<file path="src/rtl/channel_pkg.sv">
// Shared state type, default geometry and pixel clamp for the channel
// affine SRAM engine.
package channel_pkg;

    localparam int NCH_DEF    = 3;
    localparam int PIX_W_DEF  = 8;
    localparam int ADDR_W_DEF = 20;
    localparam int GAIN_W_DEF = 12;
    localparam int FRAC_W_DEF = 8;
    localparam int DIM_W      = 10;
    localparam int WORD_W     = 16;
    localparam int SUM_W      = 32;

    typedef enum logic [2:0] {
        IDLE,
        READ,
        WAIT,
        CALC,
        WRITE,
        DONE
    } chan_state_t;

    function automatic int clamp_pix(
        input int v,
        input int pix_w
    );
        int hi;
        hi = (1 << pix_w) - 1;
        if (v < 0) begin
            return 0;
        end
        if (v > hi) begin
            return hi;
        end
        return v;
    endfunction

endpackage

</file>
<file path="src/rtl/channel_affine_alu.sv">
// Per-word affine transfer: (in - mean_s) * gain, rounded, plus mean_t,
// clamped to the pixel range and registered when i_en is high.
module channel_affine_alu
    import channel_pkg::*;
#(
    parameter int PIX_W  = PIX_W_DEF,
    parameter int GAIN_W = GAIN_W_DEF,
    parameter int FRAC_W = FRAC_W_DEF
) (
    input  logic              clk,
    input  logic              i_rst,
    input  logic              i_en,
    input  logic [PIX_W-1:0]  i_pix,
    input  logic [PIX_W-1:0]  i_mean_s,
    input  logic [PIX_W-1:0]  i_mean_t,
    input  logic [GAIN_W-1:0] i_gain,
    output logic [PIX_W-1:0]  o_res
);

    localparam int PW  = PIX_W + GAIN_W + 2;
    localparam int RND = 1 << (FRAC_W - 1);

    logic signed [PIX_W:0]  d;
    logic signed [GAIN_W:0] g_s;
    logic signed [PIX_W:0]  mt_s;
    logic signed [PW-1:0]   p;
    logic signed [PW-1:0]   r;
    logic [PIX_W-1:0]       res_d;

    assign d    = $signed({1'b0, i_pix}) - $signed({1'b0, i_mean_s});
    assign g_s  = $signed({1'b0, i_gain});
    assign mt_s = $signed({1'b0, i_mean_t});

    // p stays wide enough for the full signed product plus rounding
    assign p = PW'(d) * PW'(g_s) + PW'(RND);
    assign r = (p >>> FRAC_W) + PW'(mt_s);

    assign res_d = PIX_W'(clamp_pix(int'(r), PIX_W));

    always_ff @(posedge clk or posedge i_rst) begin
        if (i_rst) begin
            o_res <= '0;
        end else if (i_en) begin
            o_res <= res_d;
        end
    end

endmodule

</file>
<file path="src/rtl/channel_affine_sram.sv">
// Channel-interleaved affine colour transfer over a single-port SRAM.
// Define CH_STATS_EN to enable per-channel output sum accumulators.
module channel_affine_sram
    import channel_pkg::*;
#(
    parameter int NCH    = NCH_DEF,
    parameter int PIX_W  = PIX_W_DEF,
    parameter int ADDR_W = ADDR_W_DEF,
    parameter int GAIN_W = GAIN_W_DEF,
    parameter int FRAC_W = FRAC_W_DEF
) (
    input  logic                  clk,
    input  logic                  i_rst,
    input  logic                  i_start,
    input  logic                  i_abort,
    input  logic [DIM_W-1:0]      i_cols,
    input  logic [DIM_W-1:0]      i_rows,
    input  logic [ADDR_W-1:0]     i_src_base,
    input  logic [ADDR_W-1:0]     i_dst_base,
    input  logic [NCH*PIX_W-1:0]  i_mean_s,
    input  logic [NCH*PIX_W-1:0]  i_mean_t,
    input  logic [NCH*GAIN_W-1:0] i_gain,
    output logic [ADDR_W-1:0]     o_sram_addr,
    output logic                  o_sram_oe_n,
    output logic                  o_sram_we_n,
    output logic [WORD_W-1:0]     o_sram_wdata,
    output logic                  o_sram_dq_oe,
    input  logic [WORD_W-1:0]     i_sram_rdata,
    output logic                  o_busy,
    output logic                  o_done,
    output logic [NCH*SUM_W-1:0]  o_ch_sum
);

    localparam int CH_W = (NCH > 1) ? $clog2(NCH) : 1;

    chan_state_t state_q;
    chan_state_t state_d;

    logic [DIM_W-1:0]  cols_q;
    logic [DIM_W-1:0]  rows_q;
    logic [ADDR_W-1:0] src_q;
    logic [ADDR_W-1:0] dst_q;
    logic [PIX_W-1:0]  ms_q [NCH];
    logic [PIX_W-1:0]  mt_q [NCH];
    logic [GAIN_W-1:0] g_q  [NCH];

    logic [CH_W-1:0]   ch_q;
    logic [DIM_W-1:0]  col_q;
    logic [DIM_W-1:0]  row_q;
    logic [ADDR_W-1:0] word_q;

    logic              dims_zero;
    logic              start_ok;
    logic              wr_fire;
    logic              ch_last;
    logic              col_last;
    logic              row_last;
    logic              last_word;
    logic [ADDR_W-1:0] src_addr;
    logic [ADDR_W-1:0] dst_addr;
    logic [PIX_W-1:0]  alu_res;
    logic              unused_rdata;

    assign unused_rdata = ^i_sram_rdata[WORD_W-1:PIX_W];

    assign dims_zero = (i_cols == '0) || (i_rows == '0);
    assign start_ok  = (state_q == IDLE) && i_start;
    assign wr_fire   = (state_q == WRITE) && !i_abort;

    assign ch_last   = ch_q == CH_W'(NCH - 1);
    assign col_last  = col_q == (cols_q - DIM_W'(1));
    assign row_last  = row_q == (rows_q - DIM_W'(1));
    assign last_word = ch_last && col_last && row_last;

    // word_q walks base + pix*NCH + ch directly
    assign src_addr = src_q + word_q;
    assign dst_addr = dst_q + word_q;

    always_ff @(posedge clk or posedge i_rst) begin
        if (i_rst) begin
            state_q <= IDLE;
        end else begin
            state_q <= state_d;
        end
    end

    always_comb begin
        state_d      = state_q;
        o_sram_addr  = '0;
        o_sram_oe_n  = 1'b1;
        o_sram_we_n  = 1'b1;
        o_sram_dq_oe = 1'b0;
        o_sram_wdata = '0;
        o_done       = 1'b0;
        o_busy       = (state_q != IDLE);
        unique case (state_q)
            IDLE: begin
                if (i_start) begin
                    state_d = dims_zero ? DONE : READ;
                end
            end
            READ: begin
                o_sram_addr = src_addr;
                o_sram_oe_n = 1'b0;
                state_d     = WAIT;
            end
            WAIT: begin
                o_sram_addr = src_addr;
                state_d     = CALC;
            end
            CALC: begin
                o_sram_addr = dst_addr;
                state_d     = WRITE;
            end
            WRITE: begin
                o_sram_addr  = dst_addr;
                o_sram_wdata = WORD_W'(alu_res);
                o_sram_we_n  = 1'b0;
                o_sram_dq_oe = 1'b1;
                state_d      = last_word ? DONE : READ;
            end
            DONE: begin
                o_done  = 1'b1;
                state_d = IDLE;
            end
            default: begin
                state_d = IDLE;
            end
        endcase
        // abort wins over any strobe issued this cycle
        if (i_abort && (state_q != IDLE)) begin
            state_d      = IDLE;
            o_sram_oe_n  = 1'b1;
            o_sram_we_n  = 1'b1;
            o_sram_dq_oe = 1'b0;
            o_done       = 1'b0;
        end
    end

    always_ff @(posedge clk or posedge i_rst) begin
        if (i_rst) begin
            cols_q <= '0;
            rows_q <= '0;
            src_q  <= '0;
            dst_q  <= '0;
            for (int c = 0; c < NCH; c++) begin
                ms_q[c] <= '0;
                mt_q[c] <= '0;
                g_q[c]  <= '0;
            end
            ch_q   <= '0;
            col_q  <= '0;
            row_q  <= '0;
            word_q <= '0;
        end else if (start_ok) begin
            cols_q <= i_cols;
            rows_q <= i_rows;
            src_q  <= i_src_base;
            dst_q  <= i_dst_base;
            for (int c = 0; c < NCH; c++) begin
                ms_q[c] <= i_mean_s[c*PIX_W +: PIX_W];
                mt_q[c] <= i_mean_t[c*PIX_W +: PIX_W];
                g_q[c]  <= i_gain[c*GAIN_W +: GAIN_W];
            end
            ch_q   <= '0;
            col_q  <= '0;
            row_q  <= '0;
            word_q <= '0;
        end else if (wr_fire) begin
            word_q <= word_q + ADDR_W'(1);
            if (ch_last) begin
                ch_q <= '0;
                if (col_last) begin
                    col_q <= '0;
                    row_q <= row_q + DIM_W'(1);
                end else begin
                    col_q <= col_q + DIM_W'(1);
                end
            end else begin
                ch_q <= ch_q + CH_W'(1);
            end
        end
    end

    channel_affine_alu #(
        .PIX_W  (PIX_W),
        .GAIN_W (GAIN_W),
        .FRAC_W (FRAC_W)
    ) u_alu (
        .clk      (clk),
        .i_rst    (i_rst),
        .i_en     (state_q == WAIT),
        .i_pix    (i_sram_rdata[PIX_W-1:0]),
        .i_mean_s (ms_q[ch_q]),
        .i_mean_t (mt_q[ch_q]),
        .i_gain   (g_q[ch_q]),
        .o_res    (alu_res)
    );

`ifdef CH_STATS_EN
    logic [SUM_W-1:0] sum_q [NCH];

    always_ff @(posedge clk or posedge i_rst) begin
        if (i_rst) begin
            for (int c = 0; c < NCH; c++) begin
                sum_q[c] <= '0;
            end
        end else if (start_ok) begin
            for (int c = 0; c < NCH; c++) begin
                sum_q[c] <= '0;
            end
        end else if (wr_fire) begin
            sum_q[ch_q] <= sum_q[ch_q] + SUM_W'(alu_res);
        end
    end

    for (genvar c = 0; c < NCH; c++) begin : g_sum
        assign o_ch_sum[c*SUM_W +: SUM_W] = sum_q[c];
    end
`else
    assign o_ch_sum = '0;
`endif

endmodule

</file>
<file path="config.mk">
export PLATFORM = ihp-sg13g2
export DESIGN_NAME = channel_affine_sram
export DESIGN_NICKNAME = d
export VERILOG_FILES = /design/src/rtl/channel_pkg.sv /design/src/rtl/channel_affine_alu.sv /design/src/rtl/channel_affine_sram.sv
export SDC_FILE = /design/constraint.sdc
export NUM_CORES = 1
export LEC_CHECK = 0
export BUFFER_PORTS_ARGS = -buffer_cell sg13g2_buf_2
export CAP_MARGIN = 25
export CORE_ASPECT_RATIO = 0.5
export CORE_MARGIN = 25
export CORE_UTILIZATION = 25
export CTS_CLUSTER_SIZE = 4
export DETAILED_ROUTE_END_ITERATION = 8
export HOLD_SLACK_MARGIN = 0.08
export PLACE_DENSITY = 0.51
export SLEW_MARGIN = 20
export SYNTH_ARGS = -nofsm -noshare
export SYNTH_HDL_FRONTEND = slang
export SYNTH_HIERARCHICAL = 1
export SYNTH_SLANG_ARGS = --single-unit
</file>
<file path="constraint.sdc">
create_clock -name clk -period 6.4 [get_ports clk]
set_input_delay 0.96 -clock clk [delete_from_list [all_inputs] [get_ports clk]]
set_output_delay 0.96 -clock clk [all_outputs]
set_load 0.05 [all_outputs]
</file>
; Yosys cells after proc, flatten, opt, wreduce, memory -nomap -nowiden
; Index checks and enable logic that the tools add are counted.
[word_totals]
memories = 0
latch_bits = 0
romBits = 0
register_bits = 197
elab_cells = 105
ramBits = 0
[op_classes]
n_shift = 0
n_bitwise = 1
mul = 1
n_addsub = 11
muxes = 43
div = 0
magnitude_cmp = 3
n_eq_ne = 9
reduce_logical = 18
[op_table]
columns = op, count
row1 = 10-bit two-way mux, 8
row2 = 8-bit two-way mux, 8
row3 = 20-bit adder, 2
row4 = 20-bit two-way mux, 2
row5 = 20-bit one-hot mux with 2 select lines, 1
row6 = 8-bit binary-select mux with 2-bit select, 2
row7 = 12-bit binary-select mux with 2-bit select, 1
row8 = 12-bit two-way mux, 2
row9 = 22-bit by 9-bit adder with 22-bit output (second input constant), 1
row10 = 9-bit by 13-bit multiplier with 22-bit output, 1
row11 = 10-bit by 1-bit adder with 10-bit output (second input constant), 2
row12 = 20-bit by 1-bit adder with 20-bit output (second input constant), 1
row13 = 10-bit == test, 2
row14 = 10-bit logical NOT, 2
row15 = 10-bit by 1-bit subtractor with 10-bit output (second input constant), 2
row16 = 14-bit by 9-bit adder with 15-bit output, 1
row17 = 15-bit by 9-bit greater-than comparator with 1-bit output (second input constant), 1
row18 = 15-bit by 1-bit less-than comparator with 1-bit output (second input constant), 1
row19 = 3-bit one-hot mux with 5 select lines, 1
row20 = 3-bit two-way mux, 4
row21 = 1-bit two-way mux, 11
row22 = 8-bit by 8-bit subtractor with 9-bit output, 1
row23 = 3-bit by 2-bit == test with 1-bit output (second input constant), 2
row24 = 3-bit == test (second input constant), 2
row25 = other kinds (16), 25

; Depth between registers and ports, before layout
; Gate-level depths: netlist of the first run.
[depth]
ltp_word = 13
mapped_depth = 38
depth_no_buf = 27

; Cells and area by module
; The synthesis of the first run kept the hierarchy.
[by_module_without_submodules]
columns = module, cells_per_inst, instances, area_per_inst_um2
row1 = channel_affine_sram, 1206, 1, 20121.2
row2 = channel_affine_alu, 1340, 1, 13550.2

; Worst setup path after synthesis of the first run
; Ideal clock, no wire load.
[synth_timing]
kind = input-to-reg
startpoint = in i_sram_rdata[1]
endpoint = reg u_alu.o_res[0]
setup_ps = 125
required_ps = 6275
arrival_ps = 4906
path_stages = 30
n_path_buf = 6
slack_ps = 1369
cell_sequence = buf_4 > nand2b_1 > a21o_1 > buf_2 > a221oi_1 > buf_2 > or3_1 > buf_1 > nand3_1 > xnor2_1 > xnor2_1 > mux2_1 > a221oi_1 > o21ai_1 > buf_2 > o21ai_1 > nand2_1 > a221oi_1 > and2_1 > xnor2_1 > a21oi_1 > o21ai_1 > nor3_1 > nor4_2 > a22oi_1 > or4_1 > and2_1 > o21ai_1 > buf_4 > nand3_1
[synth_between]
elab_chain_len = 9
word_cells_on_any_way = 12
cone_classes = 3 x add/sub / 1 x mul / 2 x order compare / 6 x mux
[synth_lines]
columns = item, line_no
row1 = start: declaration, channel_affine_sram.sv:28  ; input logic [WORD_W-1:0] i_sram_rdata,
row2 = 8-bit by 8-bit subtractor with 9-bit output (*), channel_affine_alu.sv:30  ; assign d = $signed({1'b0, i_pix}) - $signed({1'b0, i_mean_s});
row3 = 9-bit by 13-bit multiplier with 22-bit output (*), channel_affine_alu.sv:35  ; assign p = PW'(d) * PW'(g_s) + PW'(RND);
row4 = 22-bit by 9-bit adder with 22-bit output (*), channel_affine_alu.sv:35
row5 = 14-bit by 9-bit adder with 15-bit output (*), channel_affine_alu.sv:36  ; assign r = (p >>> FRAC_W) + PW'(mt_s);
row6 = 15-bit by 9-bit greater-than comparator with 1-bit output, channel_pkg.sv:32  ; if (v > hi) begin
row7 = 1-bit two-way mux (2 in a row), channel_pkg.sv:32
row8 = 8-bit two-way mux, channel_pkg.sv:35  ; return v;
row9 = 8-bit two-way mux (*), channel_pkg.sv:32
row10 = end signal: assignment, channel_affine_alu.sv:44  ; o_res <= res_d;
row11 = end: declaration, channel_affine_alu.sv:17  ; output logic [PIX_W-1:0] o_res
; Mark *: on every way between the ends. The rest lies on a longest branch, timed or not. The select of a mux whose other input is x is not followed.
; A chain may end at the register's enable or synchronous reset.

; Worst setup path after layout of the first run
[layout_timing]
startpoint = in i_sram_rdata[2]
endpoint = reg u_alu.o_res[0]
; Same word-level chain as after synthesis.

==> results.sh, run 1 <==
export IMPL_status="complete, but fails checks"
export IMPL_violations="fanout limit"
export IMPL_setup_violations=0
export IMPL_fin_cells=2818
export IMPL_row_count=68
export IMPL_fin_setup_tns_ns=0
export IMPL_worstSetupStartpointType="input port"
export IMPL_yosysUniqueCellTypes=41
export IMPL_maxCapViolations=0
export IMPL_cts_hold_buf=0
export IMPL_first_pass_iters=5
export IMPL_clk_path_buf_depth=3
export IMPL_wl_metal4_um=1982
export IMPL_drt_first_iter_violations=931
export IMPL_dpl_hpwl_um=70240
export IMPL_drc=0
export IMPL_area_delta_synth_final_pct=11.64
export IMPL_worstPathMaxFanout=8
export IMPL_grt_use_total_pct=5.947
export IMPL_cts_num_sinks=197
export IMPL_rsz0062_at_grt="no"
export IMPL_grt_pass1_wl_um=126100
export IMPL_place_congestion=0.4506
export IMPL_fp_dieW_um=569.0
export IMPL_timing_slew_headroom_pct=72.42
export IMPL_cts_htree_levels=5
export IMPL_min_period_over_period_pct=91.01
export IMPL_worstSetupPathType="input port to register"
export IMPL_end_kind="register"
export IMPL_grt_max_degree=17
export IMPL_grt_pass1_vias=17740
export IMPL_wl_metal3_um=31900
export IMPL_crit_arrival_ns=5.99
export IMPL_insertion_delay_ns=0.30
export IMPL_cp_data_required_time_ns=6.57
export IMPL_vias_per_cell=6.308
export IMPL_start_util_pct=25.27
export IMPL_fanout_violations=1
export IMPL_die_area_mm2=0.1761
export IMPL_path_clk_slew_ns=0.02
export IMPL_post_cts_setup_buffers=0
export IMPL_drive_above_1_share_pct=9.936
export IMPL_yosysWarnings=4
export IMPL_seq_area_frac_synth_pct=28.66
export IMPL_synth_area_mm2=0.03367
export IMPL_vias=17780
export IMPL_numCtsBuffers=49
export IMPL_synthCells=2546
export IMPL_ys_flop_type="dfrbpq_1"
export IMPL_hold_path_class="register to register"
export IMPL_tap_cells=0
export IMPL_min_period_ns=5.824
export IMPL_pin_count=301
export IMPL_r2r_start="ch_q[1]$_DFFE_PP0P_"
export IMPL_wl_metal2_um=50440
export IMPL_n_antenna_cell=0
export IMPL_ant_nets=0
export IMPL_dp_cells=2754
export IMPL_root_buffer="buf_16"
export IMPL_wl_per_cell_um=29.92
export IMPL_fp_coreArea_mm2=0.1333
export IMPL_gr_total_overflow=0
export IMPL_max_freq_mhz=171.7
export IMPL_hp_start="row_q[9]$_DFFE_PP0P_"
export IMPL_cts_tree="built"
export IMPL_io_buffers=188
export IMPL_finalClockSkew_ns=0.01280
export IMPL_die_height_um=309.5
export IMPL_ys_seq_elements=197
export IMPL_worstSetupStartpoint="i_sram_rdata[2]"
export IMPL_final_nets=2979
export IMPL_syn_avg_cell_area_um2=13.23
export IMPL_slew_violations=0
export IMPL_hold_viol_final=0
export IMPL_worst_pin_slew_ns=0.6914
export IMPL_ctsResizeCount=0
export IMPL_wl_um=84320
export IMPL_grt_antenna_before_repair=0
-- critical path, cell delays in order --
cell      delay (ns)
buf_2           0.09
nor2b_1         0.23
a21oi_1         0.10
a221oi_1        0.34
nor3_1          0.24
nor3_1          0.24
xnor2_1         0.19
xnor2_1         0.28
mux2_1          0.26
a221oi_1        0.29
o21ai_1         0.23
o21ai_1         0.17
nand2_1         0.14
a221oi_1        0.26
and2_1          0.17
xnor2_1         0.19
a21oi_1         0.17
o21ai_1         0.24
nor3_1          0.11
nor4_2          0.27
a22oi_1         0.16
or4_1           0.25
and2_1          0.08
o21ai_1         0.13
buf_8           0.12
nand3_1         0.08
-- cells by family after synthesis --
kind of cell    after synthesis  share of synthesized area, %
flops                       197                         28.66
other cells                   1                       0.02155
buf+inv                     372                         8.492
simple gates               1021                         27.05
compound gates              553                         16.60
xor+xnor                    230                         9.915
mux                         172                         9.268
-- metal layers --
layer	track usage, %	up-vias	part of all wire (%)
Metal5	0	-	0
Metal4	0.05008	0	2.4
Metal3	8.302	325	38
Metal2	16.33	8182	60
Metal1	-	9269	-
-- cells in the final DEF, fill, tap and decap left out, drive strengths merged --
cell type,synthesis,final
and3,21,21
or4,18,18
nor2,192,192
nand4,40,40
nor4,33,33
and4,13,13
a22oi,53,53
nor2b,63,63
tielo,1,104
nand3b,19,19
a21o,59,59
mux2,172,172
xnor2,159,159
xor2,71,71
nand2,246,246
buf,289,453
nor3,94,94
a221oi,38,38
or2,30,30
inv,83,88
and2,67,67
a21oi,183,183
nand2b,66,66
dfrbpq,197,197
o21ai,220,220
or3,20,20
nand3,99,99
-- sequential cells by signal, indices dropped and copies added, names as in the netlist --
register and flops:
dst_q 20, state_q 3, word_q 20, u_alu/o_res 8, rows_q 10, col_q 10
cols_q 10, src_q 20, mt_q 24, row_q 10, ms_q 24, ch_q 2
g_q 36
-- synth_stat cells (67+ instances only) --
| cell | instances | area, um^2 |
|---|---|---|
| nor3_1 | 89 | 807.4 |
| buf_1 | 249 | 1807 |
| dfrbpq_1 | 197 | 9651 |
| inv_1 | 82 | 446.3 |
| nand2_1 | 244 | 1771 |
| xnor2_1 | 159 | 2308 |
| and2_1 | 67 | 607.8 |
| nand3_1 | 99 | 898.1 |
| nor2_1 | 190 | 1379 |
| o21ai_1 | 220 | 1996 |
| xor2_1 | 71 | 1031 |
| a21oi_1 | 173 | 1569 |
| mux2_1 | 172 | 3121 |
-- stage by stage --
stage / setup WS, ns / hold WS, ns / util [%] / instance area (um^2)
floorplan: 1.369 / 0.2791 / - / 34420
CTS: 0.2749 / 0.3070 / 28.13 / 37480
global placement: 0.1498 / 0.3011 / 26.44 / 35230
detailed placement: 0.1186 / 0.3010 / 26.44 / 35230
global route: 0.04758 / 0.3196 / 28.21 / 37590
finish: 0.5757 / 0.3025 / 28.21 / 37590
-- final timing paths --
kind | to | slack, ns | cells past startpoint
max | u_alu/o_res[0]$_DFFE_PP0P_ | 0.58 | 26
min reg2reg | row_q[9]$_DFFE_PP0P_ | 0.30 | 1
min in group asynchronous | ms_q[15]$_DFFE_PP0P_ | 1.06 | 2
max reg2reg | u_alu/o_res[0]$_DFFE_PP0P_ | 0.59 | 29
max in group asynchronous | col_q[2]$_DFFE_PP0P_ | 3.90 | 8
min | row_q[9]$_DFFE_PP0P_ | 0.30 | 1
-- area by class of cell --
| type | instances | area [um^2] |
|---|---|---|
| Fill cell | 9161 | 95660 |
| Multi-Input combinational cell | 1976 | 21160 |
| Sequential cell | 197 | 9651 |
| Timing Repair Buffer | 404 | 3324 |
| Clock buffer | 49 | 2223 |
| Tie cell | 104 | 754.8 |
| Inverter | 83 | 457.2 |
| Clock inverter | 5 | 27.22 |
Power of run 1 is not shown: default switching activity piles up to over one toggle a cycle in this logic, so the estimate is an artifact.
==> run 2, diff against run 1 <==
--- a/config.mk
+++ b/config.mk
@@ -9,11 +9,11 @@
 export CAP_MARGIN = 25
 export CORE_ASPECT_RATIO = 0.5
 export CORE_MARGIN = 25
-export CORE_UTILIZATION = 25
+export CORE_UTILIZATION = 35
 export CTS_CLUSTER_SIZE = 4
 export DETAILED_ROUTE_END_ITERATION = 8
 export HOLD_SLACK_MARGIN = 0.08
-export PLACE_DENSITY = 0.51
+export PLACE_DENSITY = 0.63
 export SLEW_MARGIN = 20
 export SYNTH_ARGS = -nofsm -noshare
 export SYNTH_HDL_FRONTEND = slang
==> results.sh, run 2 (same netlist as run 1, synthesis figures left out) <==
export IMPL_max_freq_mhz=174.0
export IMPL_wl_metal2_um=44350
export IMPL_insertion_delay_ns=0.30
export IMPL_worstSetupStartpointType="register"
export IMPL_hold_viol_final=0
export IMPL_fin_cells=2801
export IMPL_clk_path_buf_depth=3
export IMPL_final_cell_mix="nand2_1 (244), o21ai_1 (220), dfrbpq_1 (197), buf_1 (197), nor2_1 (190)"
export IMPL_fill_cells=5959
export IMPL_max_stage_delay_ns=0.31
export IMPL_wl_metal3_um=33640
export IMPL_first_pass_iters=5
export IMPL_cts_tree="built"
export IMPL_largest_register_ffs=36
export IMPL_timing_slew_headroom_pct=71.80
export IMPL_finalClockSkew_ns=0.01058
export IMPL_hold_ws_ns=0.3082
export IMPL_worst_pin_slew_ns=0.7071
export IMPL_worstSetupPathType="register to register"
export IMPL_start_util_pct=35.70
export IMPL_drc=0
export IMPL_ctsResizeCount=0
export IMPL_row_count=57
export IMPL_cts_htree_levels=5
export IMPL_violations="fanout limit"
export IMPL_root_buffer="buf_16"
export IMPL_place_congestion=0.5357
export IMPL_grt_use_total_pct=7.716
export IMPL_area_delta_synth_final_pct=11.18
export IMPL_grt_pass1_vias=17730
export IMPL_fp_dieW_um=488.7
export IMPL_die_area_mm2=0.1316
export IMPL_drt_first_iter_violations=1202
export IMPL_cp_num_buf_inv=4
export IMPL_n_antenna_cell=0
export IMPL_path_common_cell="o21ai_1"
export IMPL_fanout_violations=1
export IMPL_gr_total_overflow=0
export IMPL_crit_family="simple AND/OR/NAND/NOR gates"
export IMPL_pin_count=301
export IMPL_fin_setup_tns_ns=0
export IMPL_vias=17920
export IMPL_slew_violations=0
export IMPL_wl_metal4_um=2811
export IMPL_min_period_ns=5.748
export IMPL_ant_nets=0
export IMPL_status="complete, but fails checks"
export IMPL_setup_violations=0
export IMPL_tap_cells=0
export IMPL_cp_data_required_time_ns=6.57
export IMPL_vias_per_cell=6.399
export IMPL_min_period_over_period_pct=89.81
export IMPL_crit_path_top_delay_cell="nor2b_1"
export IMPL_rsz0062_at_grt="no"
export IMPL_cts_num_sinks=197
export IMPL_largest_register="g_q"
export IMPL_numCtsBuffers=49
export IMPL_dp_slack_ns=0.3325
export IMPL_maxCapViolations=0
export IMPL_worstPathMaxFanout=8
export IMPL_hold_path_class="register to register"
export IMPL_wl_um=80850
export IMPL_die_height_um=269.3
export IMPL_drive_above_1_share_pct=9.639
export IMPL_path_clk_slew_ns=0.02
export IMPL_dpl_hpwl_um=67170
export IMPL_grt_pass1_wl_um=122500
export IMPL_final_nets=2962
export IMPL_top_regs="g_q x36, ms_q x24, mt_q x24"
export IMPL_io_buffers=188
export IMPL_grt_antenna_before_repair=0
export IMPL_crit_arrival_ns=5.92
export IMPL_final_common_cell="nand2_1"
export IMPL_fp_coreArea_mm2=0.09432
export IMPL_dp_cells=2744
export IMPL_grt_max_degree=17
export IMPL_end_kind="register"
export IMPL_wl_per_cell_um=28.86
export IMPL_fin_ws_ns=0.6525
-- run 2: per-stage QoR --
stage | util, % | cell area, um^2
2_1_floorplan | - | 34420
3_3_place_gp | 37.27 | 35150
3_5_place_dp | 37.27 | 35150
4_1_cts | 39.65 | 37400
5_1_grt | 39.69 | 37440
6_report | 39.69 | 37440
-- run 2: area by class of cell --
| class | count | area, um^2 | share of cell area [%] |
|---|---|---|---|
| multi-input combinational | 1976 | 21160 | 56.51 |
| clock inverter | 5 | 27.22 | 0.07270 |
| sequential | 197 | 9651 | 25.78 |
| tie | 104 | 754.8 | 2.016 |
| inverter | 83 | 457.2 | 1.221 |
| timing repair buffer | 387 | 3168 | 8.462 |
| clock buffer | 49 | 2223 | 5.937 |
-- run 2: worst reg2reg max path, delay by kind of cell, from the launching register on --
family	cells	stage delay, ns
flops	1	0.22
compound gates	10	1.88
buf+inv	4	0.78
simple gates	14	2.17
xor+xnor	1	0.18
mux	2	0.38
-- run 2: path summary, 6_finish.rpt --
check,start,endpoint,slack (ns),depth (start not counted)
max in group asynchronous,i_rst,rows_q[1]$_DFFE_PP0P_,4.04,8
setup / recovery,ch_q[0]$_DFFE_PP0P_,u_alu/o_res[0]$_DFFE_PP0P_,0.65,31
hold / removal,row_q[9]$_DFFE_PP0P_,row_q[9]$_DFFE_PP0P_,0.31,1
hold reg to reg,row_q[9]$_DFFE_PP0P_,row_q[9]$_DFFE_PP0P_,0.31,1
min in group asynchronous,i_rst,ms_q[22]$_DFFE_PP0P_,1.00,2
setup reg to reg,ch_q[0]$_DFFE_PP0P_,u_alu/o_res[0]$_DFFE_PP0P_,0.65,31
-- run 2: metal layers --
metal   up-vias  share of wire, %  global-route usage, %
Metal4        4               3.5                 0.1334
Metal1     9250                 -                      -
Metal3      440                42                  11.75
Metal5        -             0.051                      0
Metal2     8230                55                  19.77
-- run 2: timing repair --
| action | in CTS | in global routing |
|---|---|---|
| setup buffers | 0 | 3 |
| setup endpoints to repair | 0 | 8 |
| hold buffers | 0 | 0 |
Power of run 2 is left out for the same reason.
==> run 3, diff against run 2 <==
==> constraint.sdc (replaced) <==
create_clock -name clk -period 5.9 [get_ports clk]
set_input_delay 0.885 -clock clk [delete_from_list [all_inputs] [get_ports clk]]
set_output_delay 0.885 -clock clk [all_outputs]
set_load 0.05 [all_outputs]
==> results.sh, run 3 (same netlist as run 1, synthesis figures left out) <==
export IMPL_status="complete, but fails checks"
export IMPL_violations="fanout limit"
export IMPL_hp_start="g_q[30]$_DFFE_PP0P_"
export IMPL_cp_num_buf_inv=10
export IMPL_post_dp_cell_area_mm2=0.03531
export IMPL_insertion_delay_ns=0.29
export IMPL_crit_family="simple AND/OR/NAND/NOR gates"
export IMPL_drt_first_iter_violations=1136
export IMPL_tap_cells=0
export IMPL_hold_depth=1
export IMPL_final_cell_mix="buf_1 (247), nand2_1 (244), o21ai_1 (220)"
export IMPL_regToRegSetupSlack_ns=0.39
export IMPL_min_period_ns=5.508
export IMPL_maxCapViolations=0
export IMPL_hold_path_class="register to register"
export IMPL_vias_per_cell=6.409
export IMPL_gr_total_overflow=0
export IMPL_wl_um=83500
export IMPL_final_common_cell="buf_1"
export IMPL_place_congestion=0.5425
export IMPL_grt_max_degree=17
export IMPL_max_stage_delay_ns=0.26
export IMPL_cts_hold_buf=0
export IMPL_cp_data_required_time_ns=6.07
export IMPL_clk_path_buf_depth=3
export IMPL_drc=0
export IMPL_die_height_um=269.3
export IMPL_ant_nets=0
export IMPL_fin_cells=2869
export IMPL_grt_pass1_vias=18120
export IMPL_timing_slew_headroom_pct=69.70
export IMPL_max_freq_mhz=181.6
export IMPL_numCtsBuffers=49
export IMPL_start_util_pct=35.70
export IMPL_worstPathMaxFanout=8
export IMPL_hold_ws_ns=0.3115
export IMPL_stdcell_area_mm2=0.03806
export IMPL_pin_count=301
export IMPL_fp_coreArea_mm2=0.09432
export IMPL_fp_dieW_um=488.7
export IMPL_cts_htree_levels=5
export IMPL_wl_per_cell_um=29.10
export IMPL_hold_path_endpoint="g_q[30]$_DFFE_PP0P_"
export IMPL_path_clk_slew_ns=0.02
export IMPL_r2r_end="u_alu/o_res[2]$_DFFE_PP0P_"
export IMPL_row_count=57
export IMPL_crit_arrival_ns=5.67
export IMPL_r2r_start="ch_q[0]$_DFFE_PP0P_"
export IMPL_worst_pin_slew_ns=0.7598
export IMPL_finalClockSkew_ns=0.007150
export IMPL_hold_viol_final=0
export IMPL_worstSetupStartpoint="ch_q[0]$_DFFE_PP0P_"
export IMPL_grt_antenna_before_repair=0
export IMPL_setup_violations=0
export IMPL_fill_cells=5978
export IMPL_end_kind="register"
export IMPL_worstSetupStartpointType="register"
export IMPL_r2r_cells=34
export IMPL_crit_path_top_delay_cell="a221oi_1"
export IMPL_die_area_mm2=0.1316
export IMPL_first_pass_iters=5
export IMPL_drive_above_1_share_pct=10.18
export IMPL_root_buffer="buf_16"
export IMPL_path_common_cell="buf_1"
export IMPL_largest_register="g_q"
export IMPL_final_nets=3030
export IMPL_grt_use_total_pct=7.963
export IMPL_slew_violations=0
export IMPL_largest_register_ffs=36
export IMPL_top_regs="g_q x36, ms_q x24, mt_q x24"
export IMPL_worstSetupPathType="register to register"
export IMPL_grt_pass1_wl_um=125900
export IMPL_min_period_over_period_pct=93.35
export IMPL_cts_num_sinks=197
export IMPL_fanout_violations=1
export IMPL_area_delta_synth_final_pct=13.02
export IMPL_dpl_hpwl_um=68650
export IMPL_dp_cells=2766
export IMPL_io_buffers=188
export IMPL_finish_utilization_pct=40.35
export IMPL_vias=18390
export IMPL_cts_tree="built"
export IMPL_n_antenna_cell=0
-- run 3: worst max-delay path by stage --
stage	endpoint	slack, ns	depth (start not counted)
floorplan	u_alu/o_res[0]$_DFFE_PP0P_	0.94	30
global placement	u_alu/o_res[0]$_DFFE_PP0P_	-0.05	26
detailed placement	u_alu/o_res[2]$_DFFE_PP0P_	-0.18	26
CTS	u_alu/o_res[7]$_DFFE_PP0P_	0.17	29
global route	u_alu/o_res[0]$_DFFE_PP0P_	-0.05	32
finish	u_alu/o_res[2]$_DFFE_PP0P_	0.39	34
-- run 3: worst register-to-register path, delay by kind of cell, from the launching register on --
kind	cells	stage delay [ns]
AND/OR/NAND/NOR	12	1.73
buffers and inverters	10	1.45
AO/OA/AOI/OAI	7	1.04
XOR/XNOR	3	0.48
multiplexers	2	0.43
flip-flops	1	0.25
-- run 3: cell type report --
cell class / count / area, um^2 / share of cell area (%)
tie: 104 / 754.8 / 1.983
inverter: 83 / 457.2 / 1.201
timing repair buffer: 455 / 3758 / 9.873
clock inverter: 5 / 27.22 / 0.07151
multi-input combinational: 1976 / 21190 / 55.67
clock buffer: 49 / 2223 / 5.840
sequential: 197 / 9651 / 25.36
-- run 3: what timing repair did --
item | CTS | global route
endpoints found under the setup margin | 8 | 8
setup buffers | 1 | 48
pin swaps | 1 | 22
gates resized for setup | 1 | 4
-- run 3: metal layers --
layer   global-route usage [%]  vias up  routed length (um)
Metal1                       -     9390                   -
Metal2                   20.40     8468               45730
Metal3                   12.03      514               34460
Metal5                 0.02061        -                 159
Metal4                  0.2381       14                3155
-- run 3: per-stage QoR --
step / setup WS, ns / setup TNS, ns
finish: 0.3925 / 0
global placement: -0.04788 / -0.3224
floorplan: 0.9440 / 0
global route: -0.04994 / -0.2737
CTS: 0.1714 / 0
detailed placement: -0.1792 / -1.319
Power of run 3 is left out for the same reason.
